File: src/rtl/dot_product_accumulator.sv
// Sums K consecutive 8-bit products into one dot product and holds it on a valid/ready port.
// Optional DOT_ACC_FLUSH_EN adds a flush input that discards a partial sum.

// state | meaning
// ACCUM | accepting products, acc/cnt hold the partial sum
// HOLD  | finished sum on out_data, waiting for out_ready
module dot_product_accumulator #(
  parameter int K     = 4,
  parameter int ACC_W = 10,
  parameter int IDX_W = 2
) (
  input  logic             clk,
  input  logic             rst,
  input  logic [7:0]       prod,
  input  logic             in_valid,
  output logic             in_ready,
  output logic [IDX_W-1:0] term_idx,
  output logic [ACC_W-1:0] out_data,
  output logic             out_valid,
  input  logic             out_ready
`ifdef DOT_ACC_FLUSH_EN
  ,
  input  logic             flush
`endif
);

  localparam logic [IDX_W-1:0] LAST = IDX_W'(K - 1);

  typedef enum logic {ACCUM, HOLD} state_t;

  state_t           state, state_nxt;
  logic [ACC_W-1:0] acc, acc_nxt, acc_sum;
  logic [IDX_W-1:0] cnt, cnt_nxt;
  logic [ACC_W-1:0] out_data_nxt;
  logic             out_valid_nxt;
  logic             flush_i;
  logic             accept;

`ifdef DOT_ACC_FLUSH_EN
  assign flush_i = flush;
`else
  assign flush_i = 1'b0;
`endif

  // in_ready depends only on state, rst and flush, never on in_valid
  assign in_ready = (state == ACCUM) && !rst && !flush_i;
  assign accept   = in_valid && in_ready;
  assign term_idx = cnt;
  assign acc_sum  = acc + ACC_W'(prod);

  always_ff @(posedge clk or posedge rst) begin
    if (rst) begin
      state     <= ACCUM;
      acc       <= '0;
      cnt       <= '0;
      out_data  <= '0;
      out_valid <= 1'b0;
    end else begin
      state     <= state_nxt;
      acc       <= acc_nxt;
      cnt       <= cnt_nxt;
      out_data  <= out_data_nxt;
      out_valid <= out_valid_nxt;
    end
  end

  always_comb begin
    state_nxt     = state;
    acc_nxt       = acc;
    cnt_nxt       = cnt;
    out_data_nxt  = out_data;
    out_valid_nxt = out_valid;
    case (state)
      ACCUM: begin
        if (flush_i) begin
          acc_nxt = '0;
          cnt_nxt = '0;
        end else if (accept) begin
          if (cnt == LAST) begin
            out_data_nxt  = acc_sum;
            out_valid_nxt = 1'b1;
            acc_nxt       = '0;
            cnt_nxt       = '0;
            state_nxt     = HOLD;
          end else begin
            acc_nxt = acc_sum;
            cnt_nxt = cnt + IDX_W'(1);
          end
        end
      end
      HOLD: begin
        if (out_ready) begin
          out_valid_nxt = 1'b0;
          state_nxt     = ACCUM;
        end
      end
      default: state_nxt = ACCUM;
    endcase
  end

endmodule

File: config.mk
export PLATFORM = asap7
export DESIGN_NAME = dot_product_accumulator
export DESIGN_NICKNAME = d
export VERILOG_FILES = /design/src/rtl/dot_product_accumulator.sv
export SDC_FILE = /design/constraint.sdc
export NUM_CORES = 1
export LEC_CHECK = 0
export ABC_AREA = 1
export BUFFER_PORTS_ARGS = -buffer_cell BUFx4_ASAP7_75t_R
export CAP_MARGIN = 20
export CORE_ASPECT_RATIO = 1.5
export CORE_MARGIN = 3
export CORE_UTILIZATION = 35
export CORNER = TC
export CTS_BUF_LIST = BUFx2_ASAP7_75t_R
export DETAILED_ROUTE_END_ITERATION = 10
export PLACE_DENSITY = 0.64
export SLEW_MARGIN = 20
export SYNTH_ARGS = -nofsm -noshare
export SYNTH_HDL_FRONTEND = slang
export SYNTH_SLANG_ARGS = --single-unit
File: constraint.sdc
# times in ps, capacitances in fF
create_clock -name clk -period 760 [get_ports clk]
set_input_delay 0 -clock clk [delete_from_list [all_inputs] [get_ports clk]]
set_output_delay 0 -clock clk [all_outputs]
set_load 3 [all_outputs]
## Word-level counts from Yosys, hierarchy flattened

Index checks and enable logic that the tools add are counted.

| cells by class | value |
|---|---|
| reduce and logical (&&, ||, !) cells | 6 |
| bitwise logic cells | 1 |
| $add $sub $neg | 2 |
| multiplexer cells | 10 |
| equality and inequality tests | 4 |

Operator list:

| kind | count |
|---|---|
| $add 10x8->10 | 1 |
| $mux 10 | 1 |
| $mux 1 | 6 |
| $reduce_and 3->1 | 2 |
| $ne 2x2->1 const B | 2 |
| $pmux 1 s2 | 2 |
| $add 2x1->2 const B | 1 |
| $eq 2x2->1 const B | 1 |
| $logic_and 1x1->1 | 2 |
| $mux 2 | 1 |
| $ne 2x1->1 const B | 1 |
| $reduce_and 2->1 | 1 |
| $logic_not 1->1 | 1 |
| $not 1->1 | 1 |

| storage, ports and cells | value |
|---|---|
| output and inout bits | 14 |
| logic and storage cells | 28 |
| flip-flop bits (word level) | 24 |

## Longest topological paths before layout

Gate-level depths: netlist of the first run.

| logic depth | value |
|---|---|
| depth after elaboration | 5 |
| depth in mapped cells | 11 |

## Worst setup path before layout of the first run

No wires, ideal clock.

| timing path | value |
|---|---|
| kind | reg2reg |
| start | register acc[0] |
| end | register acc[6] |
| data arrival time | 246.8 ps |
| stages on the path, launching flop included | 11 |
| period minus slack after synthesis | 274.0 ps |
| library setup time | 27.2 ps |
| path buffers | 0 |
| slack | 486.0 ps |
| cells stage by stage | DFFASRHQNx1 -> INVx1 -> NAND2x1 -> INVx1 -> FAx1 -> INVx1 -> NAND2x1 -> AOI21x1 -> AOI21x1 -> XOR2x2 -> OAI22x1 |

| on the way | value |
|---|---|
| word-level cells in the longest chain between the ends | 2 |

Ends and longest elaborated chain:

| what | line | source |
|---|---|---|
| from (decl) | 32 | `logic [ACC_W-1:0] acc, acc_nxt, acc_sum;` |
| from (signal assigned) | 60 | `acc <= acc_nxt;` |
| $add 10x8->10 | 49 | `assign acc_sum = acc + ACC_W'(prod);` |
| $mux 10 | 79 | `if (cnt == LAST) begin` |

No other way between the ends.
A chain may end at the register's enable or synchronous reset.

## Worst setup path after layout of the first run

| timing path | value |
|---|---|
| start | register state |
| end | register state |

| on the way | value |
|---|---|
| word-level cells in the longest chain between the ends | 5 |

Ends and longest elaborated chain:

| what | line | source |
|---|---|---|
| from (decl) | 31 | `state_t state, state_nxt;` |
| from (signal assigned) | 59 | `state <= state_nxt;` |
| $not 1->1 (no source line) | - |  |
| $logic_and 1x1->1 | 46 | `assign in_ready = (state == ACCUM) && !rst && !flush_i;` |
| $logic_and 1x1->1 | 47 | `assign accept = in_valid && in_ready;` |
| $mux 1 | 78 | `end else if (accept) begin` |
| $pmux 1 s2 * | 73 | `case (state)` |
| named net state_nxt | 31 |  |

The timed path passes the listed nets; every way through them passes the cells marked *.

==> results of run 1 <==
## power by group through the flow
stage,Clock (W),Sequential [W],Combinational [W]
final,0.0000153,0.0000765,0.000150
after floorplan,0,0.0000763,0.000120
after CTS,0.0000158,0.0000767,0.000152
after global routing,0.0000167,0.0000779,0.000159
after detailed placement,0,0.0000782,0.000150
after global placement,0,0.0000781,0.000150
## per-layer routing
metal	up-vias	part of all wire	global-route usage	wire, um
M7	-	0	0	0
M1	615	-	-	-
M6	0	0	0	0
M2	793	0.32	0.04571	140
M4	22	0.046	0.005800	20
M3	47	0.54	0.06166	235
M5	0	0.087	0.01918	38
## synthesized netlist by cell type
cell / count / area [um2]
AO21x1: 9 / 0.7873
NOR2x2: 2 / 0.2916
AND3x1: 3 / 0.2624
NAND2x2: 4 / 0.5832
OAI21x1: 11 / 1.283
BUFx3: 1 / 0.08748
OA21x2: 1 / 0.1021
INVx3: 3 / 0.2187
TIEHIx1: 1 / 0.04374
AND2x2: 2 / 0.1750
BUFx6f: 2 / 0.2916
AOI22x1: 1 / 0.1458
AO22x1: 5 / 0.6561
AOI21x1: 11 / 1.283
NAND2x1: 14 / 1.225
NOR2x1: 23 / 2.012
INVx2: 6 / 0.3499
XNOR2x2: 4 / 0.6415
NOR3x1: 1 / 0.1604
DFFASRHQNx1: 24 / 9.098
NAND3x1: 1 / 0.1604
XOR2x1: 2 / 0.3499
OAI22x1: 3 / 0.4374
XNOR2x1: 1 / 0.1750
XOR2x2: 6 / 0.9623
FAx1: 1 / 0.2041
INVx1: 31 / 1.356
## worst max path at each step
stage,to,slack [ps],depth (start not counted)
after global routing,state$_DFF_PP0_,452,6
after global placement,out_valid$_DFFE_PP0P_,473,7
after detailed placement,out_valid$_DFFE_PP0P_,470,7
after CTS,acc[6]$_DFFE_PP0P_,467,10
after floorplan,acc[6]$_DFFE_PP0P_,486,10
final,state$_DFF_PP0_,466,6
## kinds of logic after synthesis
| family | after synthesis | synth area share |
|---|---|---|
| and+or+nand+nor | 50 | 0.2086 |
| other | 1 | 0.001874 |
| xor gates and xnor gates | 13 | 0.09119 |
| DFF | 24 | 0.3898 |
| AOI/OAI and AO/OA | 41 | 0.2011 |
| adders and majority gates | 1 | 0.008745 |
| buffers and inverters | 43 | 0.09869 |
## registers in the layout, indices dropped and copies added (netlist names)
name	flops
term_idx	2
acc	10
out_valid	1
out_data	10
state	1
## metrics by stage
stage               power [W]  setup WS, ps
global route        0.0002533         451.6
detailed placement  0.0002282         470.1
floorplan           0.0001958         486.0
CTS                 0.0002445         466.8
global placement    0.0002281         473.4
finish              0.0002414         466.0
## area by class of cell
| type | instances | area, um2 |
|---|---|---|
| Fill cell | 365 | 34.93 |
| Clock inverter | 1 | 0.05832 |
| Timing Repair Buffer | 35 | 3.281 |
| Multi-Input combinational cell | 105 | 11.90 |
| Tap cell | 72 | 2.100 |
| Tie cell | 24 | 1.050 |
| Sequential cell | 24 | 9.098 |
| Clock buffer | 3 | 0.2187 |
| Inverter | 40 | 1.925 |
## tightest hold or removal path, delay by kind of cell
| kind | cells | cell delay [ps] |
|---|---|---|
| buffers and inverters | 4 | 88 |
==> reports/metrics.cfg, run 1 <==
[clocking]
cts_tree=built
clock_sinks=24
ctsHtreeMaxLevel=1
insertion_delay_ps=49
clk_path_buf_depth=2
cts_hold_buf=10
cts_buffers=3
cts_root_buffer=BUFx2
cts_resized=0
clkTransAtPathRegs_ps=39
postCtsSetupBuffers=0

[worst_hold_path]
holdCritPathClass=in -> async

[timing]
holdWs_ps=0.9103
min_period_over_period=0.3868
timing.slew.headroom=0.6786
fin_tns_setup_ps=0
finalSetupViolCount=0
fmax_mhz=3402
period_needed_ps=294.0
drv_slew=0
worst_pin_slew_ps=102.9
final_hold_viol_count=0
rsz0062_at_grt=false
final.setup_skew_ps=4.300

[die]
die_area_um2=202.7
die_width_um=12.67
die_height_um=16.00
coreArea_um2=64.56
start_util=0.3616
row_count=36
ios=26

[cells_and_area]
layout_common_cells=INVx1 (31), BUFx4 (25), DFFASRHQNx1 (24), TIEHIx1 (24), NOR2x1 (23)
nets=246
final_cells=304
area_delta_synth_final_pct=26.92
final_common_cell=INVx1
final_util=0.4589
fin_area_um2=29.63
drive_gt1_frac=0.2888
antennaDiodeCount=0

[pwr]
seq_power_share=0.317
p_sw_frac=0.4467
clock_power_share=0.064
power.switching_w=0.0001078
p_leak_nw=17.94
comb_power_share=0.620
peakVddDrop_mv=1.143
internal_power_w=0.0001335
p_per_area_nw_per_um2=8148

[critical_path]
worstSetupPathType=reg -> reg
crit_path_end_kind=flop
startpoint=state$_DFF_PP0_
startpoint_type=flop
rrSetupSlack_ps=466
path_buf_inv=3
timing.rr.start=state$_DFF_PP0_
r2r-end=state$_DFF_PP0_
crit_fanout=21
r2r_cells=6
max_stage_delay_ps=74
crit_slowest_cell=DFFASRHQNx1
worst_ep_arrival_time_ps=332
worstPathRequired_ps=798
worstPathCellList=AND3x1 > INVx3 > NOR2x2 > INVx1 > OAI21x1 > BUFx2
cp_top_family=simple AND/OR/NAND/NOR gates

[routing]
vias_per_cell=4.859
drtIter0Drc=8
wire_per_inst_um=1.431
wl_um=435
ant_nets=0
drc_errors=0
vias=1477
drtPass1Iterations=2

[placement]
dp_hpwl_um=373.8
dp.cells=290
portBuffers=25
gp_congestion=0.4764
place_area_um2=28.62

[global_route]
grt_pass1_wl_um=720
grt_max_degree=26
grt_pass1_vias=1528
grt_use_total=0.02742
grt-ovfl-total=0

[outcome]
status=finished clean

[logic_synthesis]
ys_warn_count=1
synth-seq-cells=24
synth_seq_area_share=0.3898
ys_types=27
synthCells=173
syn_area_um2=23.34
synth_area_per_cell_um2=0.1349

[flow_run]
drv_cap=0

Note: power is estimated with default switching activity, not from simulation.
==> inputs of run 2 (changes only) <==
PLACE_DENSITY = 0.66   (was 0.64)
clock period = 260 ps   (was 760 ps; I/O delays follow)
==> run 2 against run 1 <==
Effect of this change:
- register-to-register slack got worse by 490 ps
- global-route usage hardly changed
- hold slack better by 3.2 ps
- critical endpoint is now acc[6]$_DFFE_PP0P_
- cell count rose by 4.3%
- highest routed layer unchanged
- the flow now finishes with violations (setup timing)
- worst setup slack got worse by 490 ps
==> reports/metrics.cfg, run 2 (synthesized netlist as in run 1, its figures left out) <==
[pwr]
p_sw_frac=0.4324  ; was 0.4467
p_leak_nw=19.77  ; was 17.94 nW
comb_power_share=0.639  ; was 0.620
power.switching_w=0.0003185  ; was 0.0001078 W
peakVddDrop_mv=3.815  ; was 1.143 mV
clock_power_share=0.060  ; was 0.064
p_per_area_nw_per_um2=23910  ; was 8148 nW/um2
internal_power_w=0.0004180  ; was 0.0001335 W
seq_power_share=0.301  ; was 0.317

[die]
start_util=0.3616  ; unchanged
ios=26  ; unchanged
die_width_um=12.67  ; unchanged
die_area_um2=202.7  ; unchanged
die_height_um=16.00  ; unchanged
row_count=36  ; unchanged
coreArea_um2=64.56  ; unchanged

[placement]
gp_congestion=0.4798  ; was 0.4764
portBuffers=25  ; unchanged
dp_hpwl_um=376.3  ; was 373.8 um
place_area_um2=29.58  ; was 28.62 um2
dp.cells=301  ; was 290
dpl_worst_slack_ps=-15.62  ; was 470.1 ps

[clocking]
ctsHtreeMaxLevel=1  ; unchanged
cts_buffers=3  ; unchanged
cts_root_buffer=BUFx2  ; unchanged
clock_sinks=24  ; unchanged
insertion_delay_ps=49  ; about the same
cts_tree=built  ; unchanged
clkTransAtPathRegs_ps=39  ; about the same
clk_path_buf_depth=2  ; unchanged

[global_route]
grt_pass1_vias=1578  ; was 1528
grt_max_degree=25  ; was 26
grt_use_total=0.02786  ; was 0.02742
grt_pass1_wl_um=746  ; was 720 um
grt-ovfl-total=0  ; unchanged

[timing]
drv_slew=0  ; unchanged
timing.slew.headroom=0.7700  ; was 0.6786
worst_pin_slew_ps=73.59  ; was 102.9 ps
fin_tns_setup_ps=-114.2  ; was 0 ps
fmax_mhz=3579  ; was 3402 MHz
final_hold_viol_count=0  ; unchanged
period_needed_ps=279.4  ; was 294.0 ps
min_period_over_period=1.075  ; was 0.3868
layout_setup_ws_ps=-19.38  ; was 466.0 ps
rsz0062_at_grt=true  ; was false
finalSetupViolCount=8  ; was 0
final.setup_skew_ps=4.838  ; was 4.300 ps

[routing]
route.m4.wl_um=40  ; was 20 um
vias=1556  ; was 1477
wire_per_inst_um=1.385  ; was 1.431 um
wl_m3_um=232  ; was 235 um
drtPass1Iterations=2  ; unchanged
vias_per_cell=4.909  ; was 4.859
wl_um=439  ; was 435 um
drc_errors=0  ; unchanged
drtIter0Drc=19  ; was 8
ant_nets=0  ; unchanged
wl_m2_um=139  ; was 140 um

[worst_hold_path]
holdCritPathClass=in -> reg  ; was in -> async
min_from=prod[1]

[cells_and_area]
final_util=0.4772  ; was 0.4589
final_common_cell=INVx1  ; unchanged
area_delta_synth_final_pct=31.98  ; was 26.92%
antennaDiodeCount=0  ; unchanged
layout_common_cells=INVx1 (31), BUFx4 (25), DFFASRHQNx1 (24), TIEHIx1 (24), NOR2x1 (23)  ; unchanged
drive_gt1_frac=0.3306  ; was 0.2888
fillers=381  ; was 365
final_cells=317  ; was 304
fin_area_um2=30.81  ; was 29.63 um2
nets=260  ; was 246

[critical_path]
worstSetupPathType=reg -> reg  ; unchanged
crit_fanout=3  ; was 21
worstPathRequired_ps=291  ; was 798 ps
timing.rr.start=acc[0]$_DFFE_PP0P_  ; was state$_DFF_PP0_
worst_ep_arrival_time_ps=310  ; was 332 ps
crit_path_end_kind=flop  ; unchanged
startpoint=acc[0]$_DFFE_PP0P_  ; was state$_DFF_PP0_
startpoint_type=flop  ; unchanged

[outcome]
violations=setup timing
status=finished, violations left  ; was finished clean

[flow_run]
drv_cap=0  ; unchanged

[run 2: what timing repair did]
item                                    4_1_cts  5_1_grt
setup buffers                                 3        4
hold endpoints to repair                     30        0
resized for setup                             0        1
endpoints found under the setup margin        9       12
hold buffers                                 10        0
pin swaps                                     4       12
[run 2: metrics by stage]
step / hold WS (ps) / power, W
2_1_floorplan: -4.362 / 0.0005725
3_3_place_gp: 20.67 / 0.0006825
3_5_place_dp: 20.91 / 0.0006847
4_1_cts: 4.091 / 0.0007391
5_1_grt: 2.496 / 0.0007763
6_report: 4.108 / 0.0007366
[run 2: final cells by class]
cell class	count	area (um2)	share of cell area
inverter	40	1.925	0.06247
clock buffer	3	0.2187	0.007099
sequential	24	9.098	0.2953
tie	24	1.050	0.03407
multi-input combinational	105	11.91	0.3867
timing repair buffer	49	4.505	0.1462
tap	72	2.100	0.06815
[run 2: path summary, 6_finish.rpt]
| check | to | slack (ps) | cells after the start |
|---|---|---|---|
| worst min-delay path | acc[1]$_DFFE_PP0P_ | 4 | 4 |
| worst max register to register | acc[6]$_DFFE_PP0P_ | -19 | 10 |
| worst min register to register | out_valid$_DFFE_PP0P_ | 56 | 1 |
| min in group asynchronous | acc[7]$_DFFE_PP0P_ | 15 | 5 |
| max in group asynchronous | acc[3]$_DFFE_PP0P_ | 216 | 5 |
| worst max-delay path | acc[6]$_DFFE_PP0P_ | -19 | 10 |
[run 2: worst max-delay path, stage by stage, from the launching register on]
cell	delay, ps
DFFASRHQNx1	67
INVx1	15
NAND2x1	17
INVx1	15
FAx1	36
INVx1	18
NAND2x1	15
AOI21x1	18
AOI21x1	16
XOR2x2	32
OAI22x1	13
[run 2: power groups by stage]
stage               clock (W)  combinational [W]  sequential (W)
CTS                 0.0000453           0.000472        0.000222
global placement            0           0.000457        0.000226
floorplan                   0           0.000350        0.000223
detailed placement          0           0.000458        0.000227
finish              0.0000440           0.000471        0.000222
global route        0.0000489           0.000502        0.000225
[run 2: layer usage]
layer / vias to the layer above / track usage / part of all wire
M7: - / 0 / 0
M6: 0 / 0 / 0
M5: 0 / 0.01182 / 0.064
M4: 24 / 0.01276 / 0.091
M3: 56 / 0.06036 / 0.53
M2: 834 / 0.04982 / 0.32
M1: 642 / - / -
==> inputs of run 3 (changes only) <==
CORE_UTILIZATION = 34   (was 35)
PLACE_DENSITY = 0.65   (was 0.66)
==> run 3 against run 2 <==
Effect of this change:
- critical endpoint unchanged
- cell area increased by 0.52%
- largest cell class unchanged
- highest routed layer unchanged
- clock power increased by 14%
- critical path type unchanged
- largest power group unchanged
- the flow still finishes with violations (setup timing)
- global-route usage about the same
==> reports/metrics.cfg, run 3 (synthesized netlist as in run 1, its figures left out) <==
[pwr]
p_leak_nw=19.95  ; was 19.77 nW
p_per_area_nw_per_um2=24030  ; was 23910 nW/um2
comb_power_share=0.637  ; was 0.639
clock_power_share=0.067  ; was 0.060
power.switching_w=0.0003237  ; was 0.0003185 W
total_power_w=0.0007443  ; was 0.0007366 W
internal_power_w=0.0004206  ; was 0.0004180 W
seq_power_share=0.296  ; was 0.301
peakVddDrop_mv=3.822  ; was 3.815 mV
p_sw_frac=0.4349  ; was 0.4324

[die]
ios=26  ; unchanged
row_count=36  ; unchanged
die_width_um=12.77  ; was 12.67 um
coreArea_um2=65.09  ; was 64.56 um2
die_area_um2=206.1  ; was 202.7 um2
start_util=0.3587  ; was 0.3616
die_height_um=16.15  ; was 16.00 um

[cells_and_area]
layout_common_cells=INVx1 (31), BUFx4 (25), DFFASRHQNx1 (24), TIEHIx1 (24), NOR2x1 (23)  ; unchanged
area_delta_synth_final_pct=32.66  ; was 31.98%
final_common_cell=INVx1  ; unchanged
antennaDiodeCount=0  ; unchanged
fillers=378  ; was 381
nets=261  ; was 260
drive_gt1_frac=0.3360  ; was 0.3306
final_util=0.4758  ; was 0.4772

[critical_path]
crit_fanout=3  ; unchanged
worst_ep_arrival_time_ps=311  ; was 310 ps
crit_path_end_kind=flop  ; unchanged
worstSetupPathType=reg -> reg  ; unchanged
startpoint_type=flop  ; unchanged
worstPathRequired_ps=293  ; was 291 ps

[routing]
routed.top_layer=M5  ; unchanged
drtIter0Drc=24  ; was 19
wl_m2_um=151  ; was 139 um
wl_um=450  ; was 439 um
drtPass1Iterations=3  ; was 2
ant_nets=0  ; unchanged
route.m4.wl_um=30  ; was 40 um
wl_m3_um=244  ; was 232 um
vias_per_cell=4.931  ; was 4.909
drc_errors=0  ; unchanged
vias=1573  ; was 1556
wire_per_inst_um=1.411  ; was 1.385 um

[timing]
fmax_mhz=3592  ; was 3579 MHz
final.setup_skew_ps=5.488  ; was 4.838 ps
drv_slew=0  ; unchanged
holdWs_ps=2.537  ; was 4.108 ps
period_needed_ps=278.4  ; was 279.4 ps
layout_setup_ws_ps=-18.40  ; was -19.38 ps
rsz0062_at_grt=true  ; unchanged
fin_tns_setup_ps=-101.4  ; was -114.2 ps
timing.slew.headroom=0.7677  ; was 0.7700
final_hold_viol_count=0  ; unchanged
min_period_over_period=1.071  ; was 1.075
worst_pin_slew_ps=74.35  ; was 73.59 ps
finalSetupViolCount=8  ; unchanged

[flow_run]
drv_cap=0  ; unchanged

[placement]
portBuffers=25  ; unchanged
dp_hpwl_um=381.8  ; was 376.3 um
gp_congestion=0.4759  ; was 0.4798

[clocking]
cts_root_buffer=BUFx2  ; unchanged
clk_path_buf_depth=2  ; unchanged
cts_tree=built  ; unchanged
clock_sinks=24  ; unchanged
insertion_delay_ps=52  ; was 49 ps
cts_buffers=3  ; unchanged
ctsHtreeMaxLevel=1  ; unchanged
clkTransAtPathRegs_ps=43  ; was 39 ps

[global_route]
grt_pass1_vias=1624  ; was 1578
grt_pass1_wl_um=743  ; was 746 um
grt_max_degree=25  ; unchanged
grt_use_total=0.02774  ; was 0.02786
grt-ovfl-total=0  ; unchanged

[outcome]
status=finished, violations left  ; unchanged
violations=setup timing  ; unchanged

[worst_hold_path]
holdCritPathClass=in -> reg  ; unchanged

==> run 3: cell types whose count changed in the layout (fill, tap and decap cells not counted) <==
cell / before / now
BUFx3: 14 / 15
INVx3: 3 / 4
==> run 3: path summary, 6_finish.rpt <==
kind                       slack (ps)                 endpoint                   from  cells after the start
min in group asynchronous          13    out_valid$_DFFE_PP0P_                    rst                      5
max                               -18       acc[6]$_DFFE_PP0P_     acc[0]$_DFFE_PP0P_                     10
max reg2reg                       -18       acc[6]$_DFFE_PP0P_     acc[0]$_DFFE_PP0P_                     10
min                                 3  out_data[1]$_DFFE_PP0P_                prod[1]                      4
min reg2reg                        57    out_valid$_DFFE_PP0P_  out_valid$_DFFE_PP0P_                      1
max in group asynchronous         216  out_data[4]$_DFFE_PP0P_                    rst                      5
==> run 3: power by group through the flow <==
| stage | Sequential [W] | Combinational, W | Clock [W] |
|---|---|---|---|
| 2_1_floorplan | 0.000223 | 0.000350 | 0 |
| 3_3_place_gp | 0.000224 | 0.000460 | 0 |
| 3_5_place_dp | 0.000226 | 0.000461 | 0 |
| 4_1_cts | 0.000221 | 0.000481 | 0.0000514 |
| 5_1_grt | 0.000224 | 0.000503 | 0.0000537 |
| 6_report | 0.000220 | 0.000474 | 0.0000500 |
==> run 3: cell type report <==
cell class              instances  area [um2]  share of cell area
repair buffers                 50       4.593              0.1483
clock buffers                   3      0.2187            0.007062
inverters                      40       1.925             0.06215
tie cells                      24       1.050             0.03390
well taps                      72       2.100             0.06780
flip-flops and latches         24       9.098              0.2938
multi-input cells             105       11.91              0.3847
clock inverters                 1     0.07290            0.002354
==> run 3: layer usage <==
| metal | GRT usage | vias to the layer above |
|---|---|---|
| M7 | 0 | - |
| M6 | 0 | 0 |
| M5 | 0.01131 | 0 |
| M4 | 0.01112 | 20 |
| M3 | 0.06262 | 51 |
| M2 | 0.04857 | 856 |
| M1 | - | 646 |
==> run 3: worst max-delay path, stage by stage, from the launching register on <==
cell and delay, ps:
DFFASRHQNx1 67, INVx1 14, NAND2x1 17, INVx1 15, FAx1 36, INVx1 18, NAND2x1 15, AOI21x1 17
AOI21x1 17, XOR2x2 32, OAI22x1 13
==> run 3: timing repair <==
item                                    in CTS  in global routing
pin swaps                                    4                  7
hold buffers                                10                  0
resized for setup                            1                  0
endpoints found under the hold margin       30                  0
setup buffers                                4                  2
endpoints found under the setup margin      11                 13
==> run 3: metrics by stage <==
| stage | worst slack [ps] | instances | cell area [um2] |
|---|---|---|---|
| final | -18.40 | 319 | 30.97 |
| after detailed placement | -15.20 | 301 | 29.58 |
| after floorplan | -13.38 | 196 | 24.35 |
| after global routing | -30.34 | 319 | 30.97 |
| after CTS | -16.62 | 319 | 30.97 |
| after global placement | -10.66 | 301 | 29.58 |
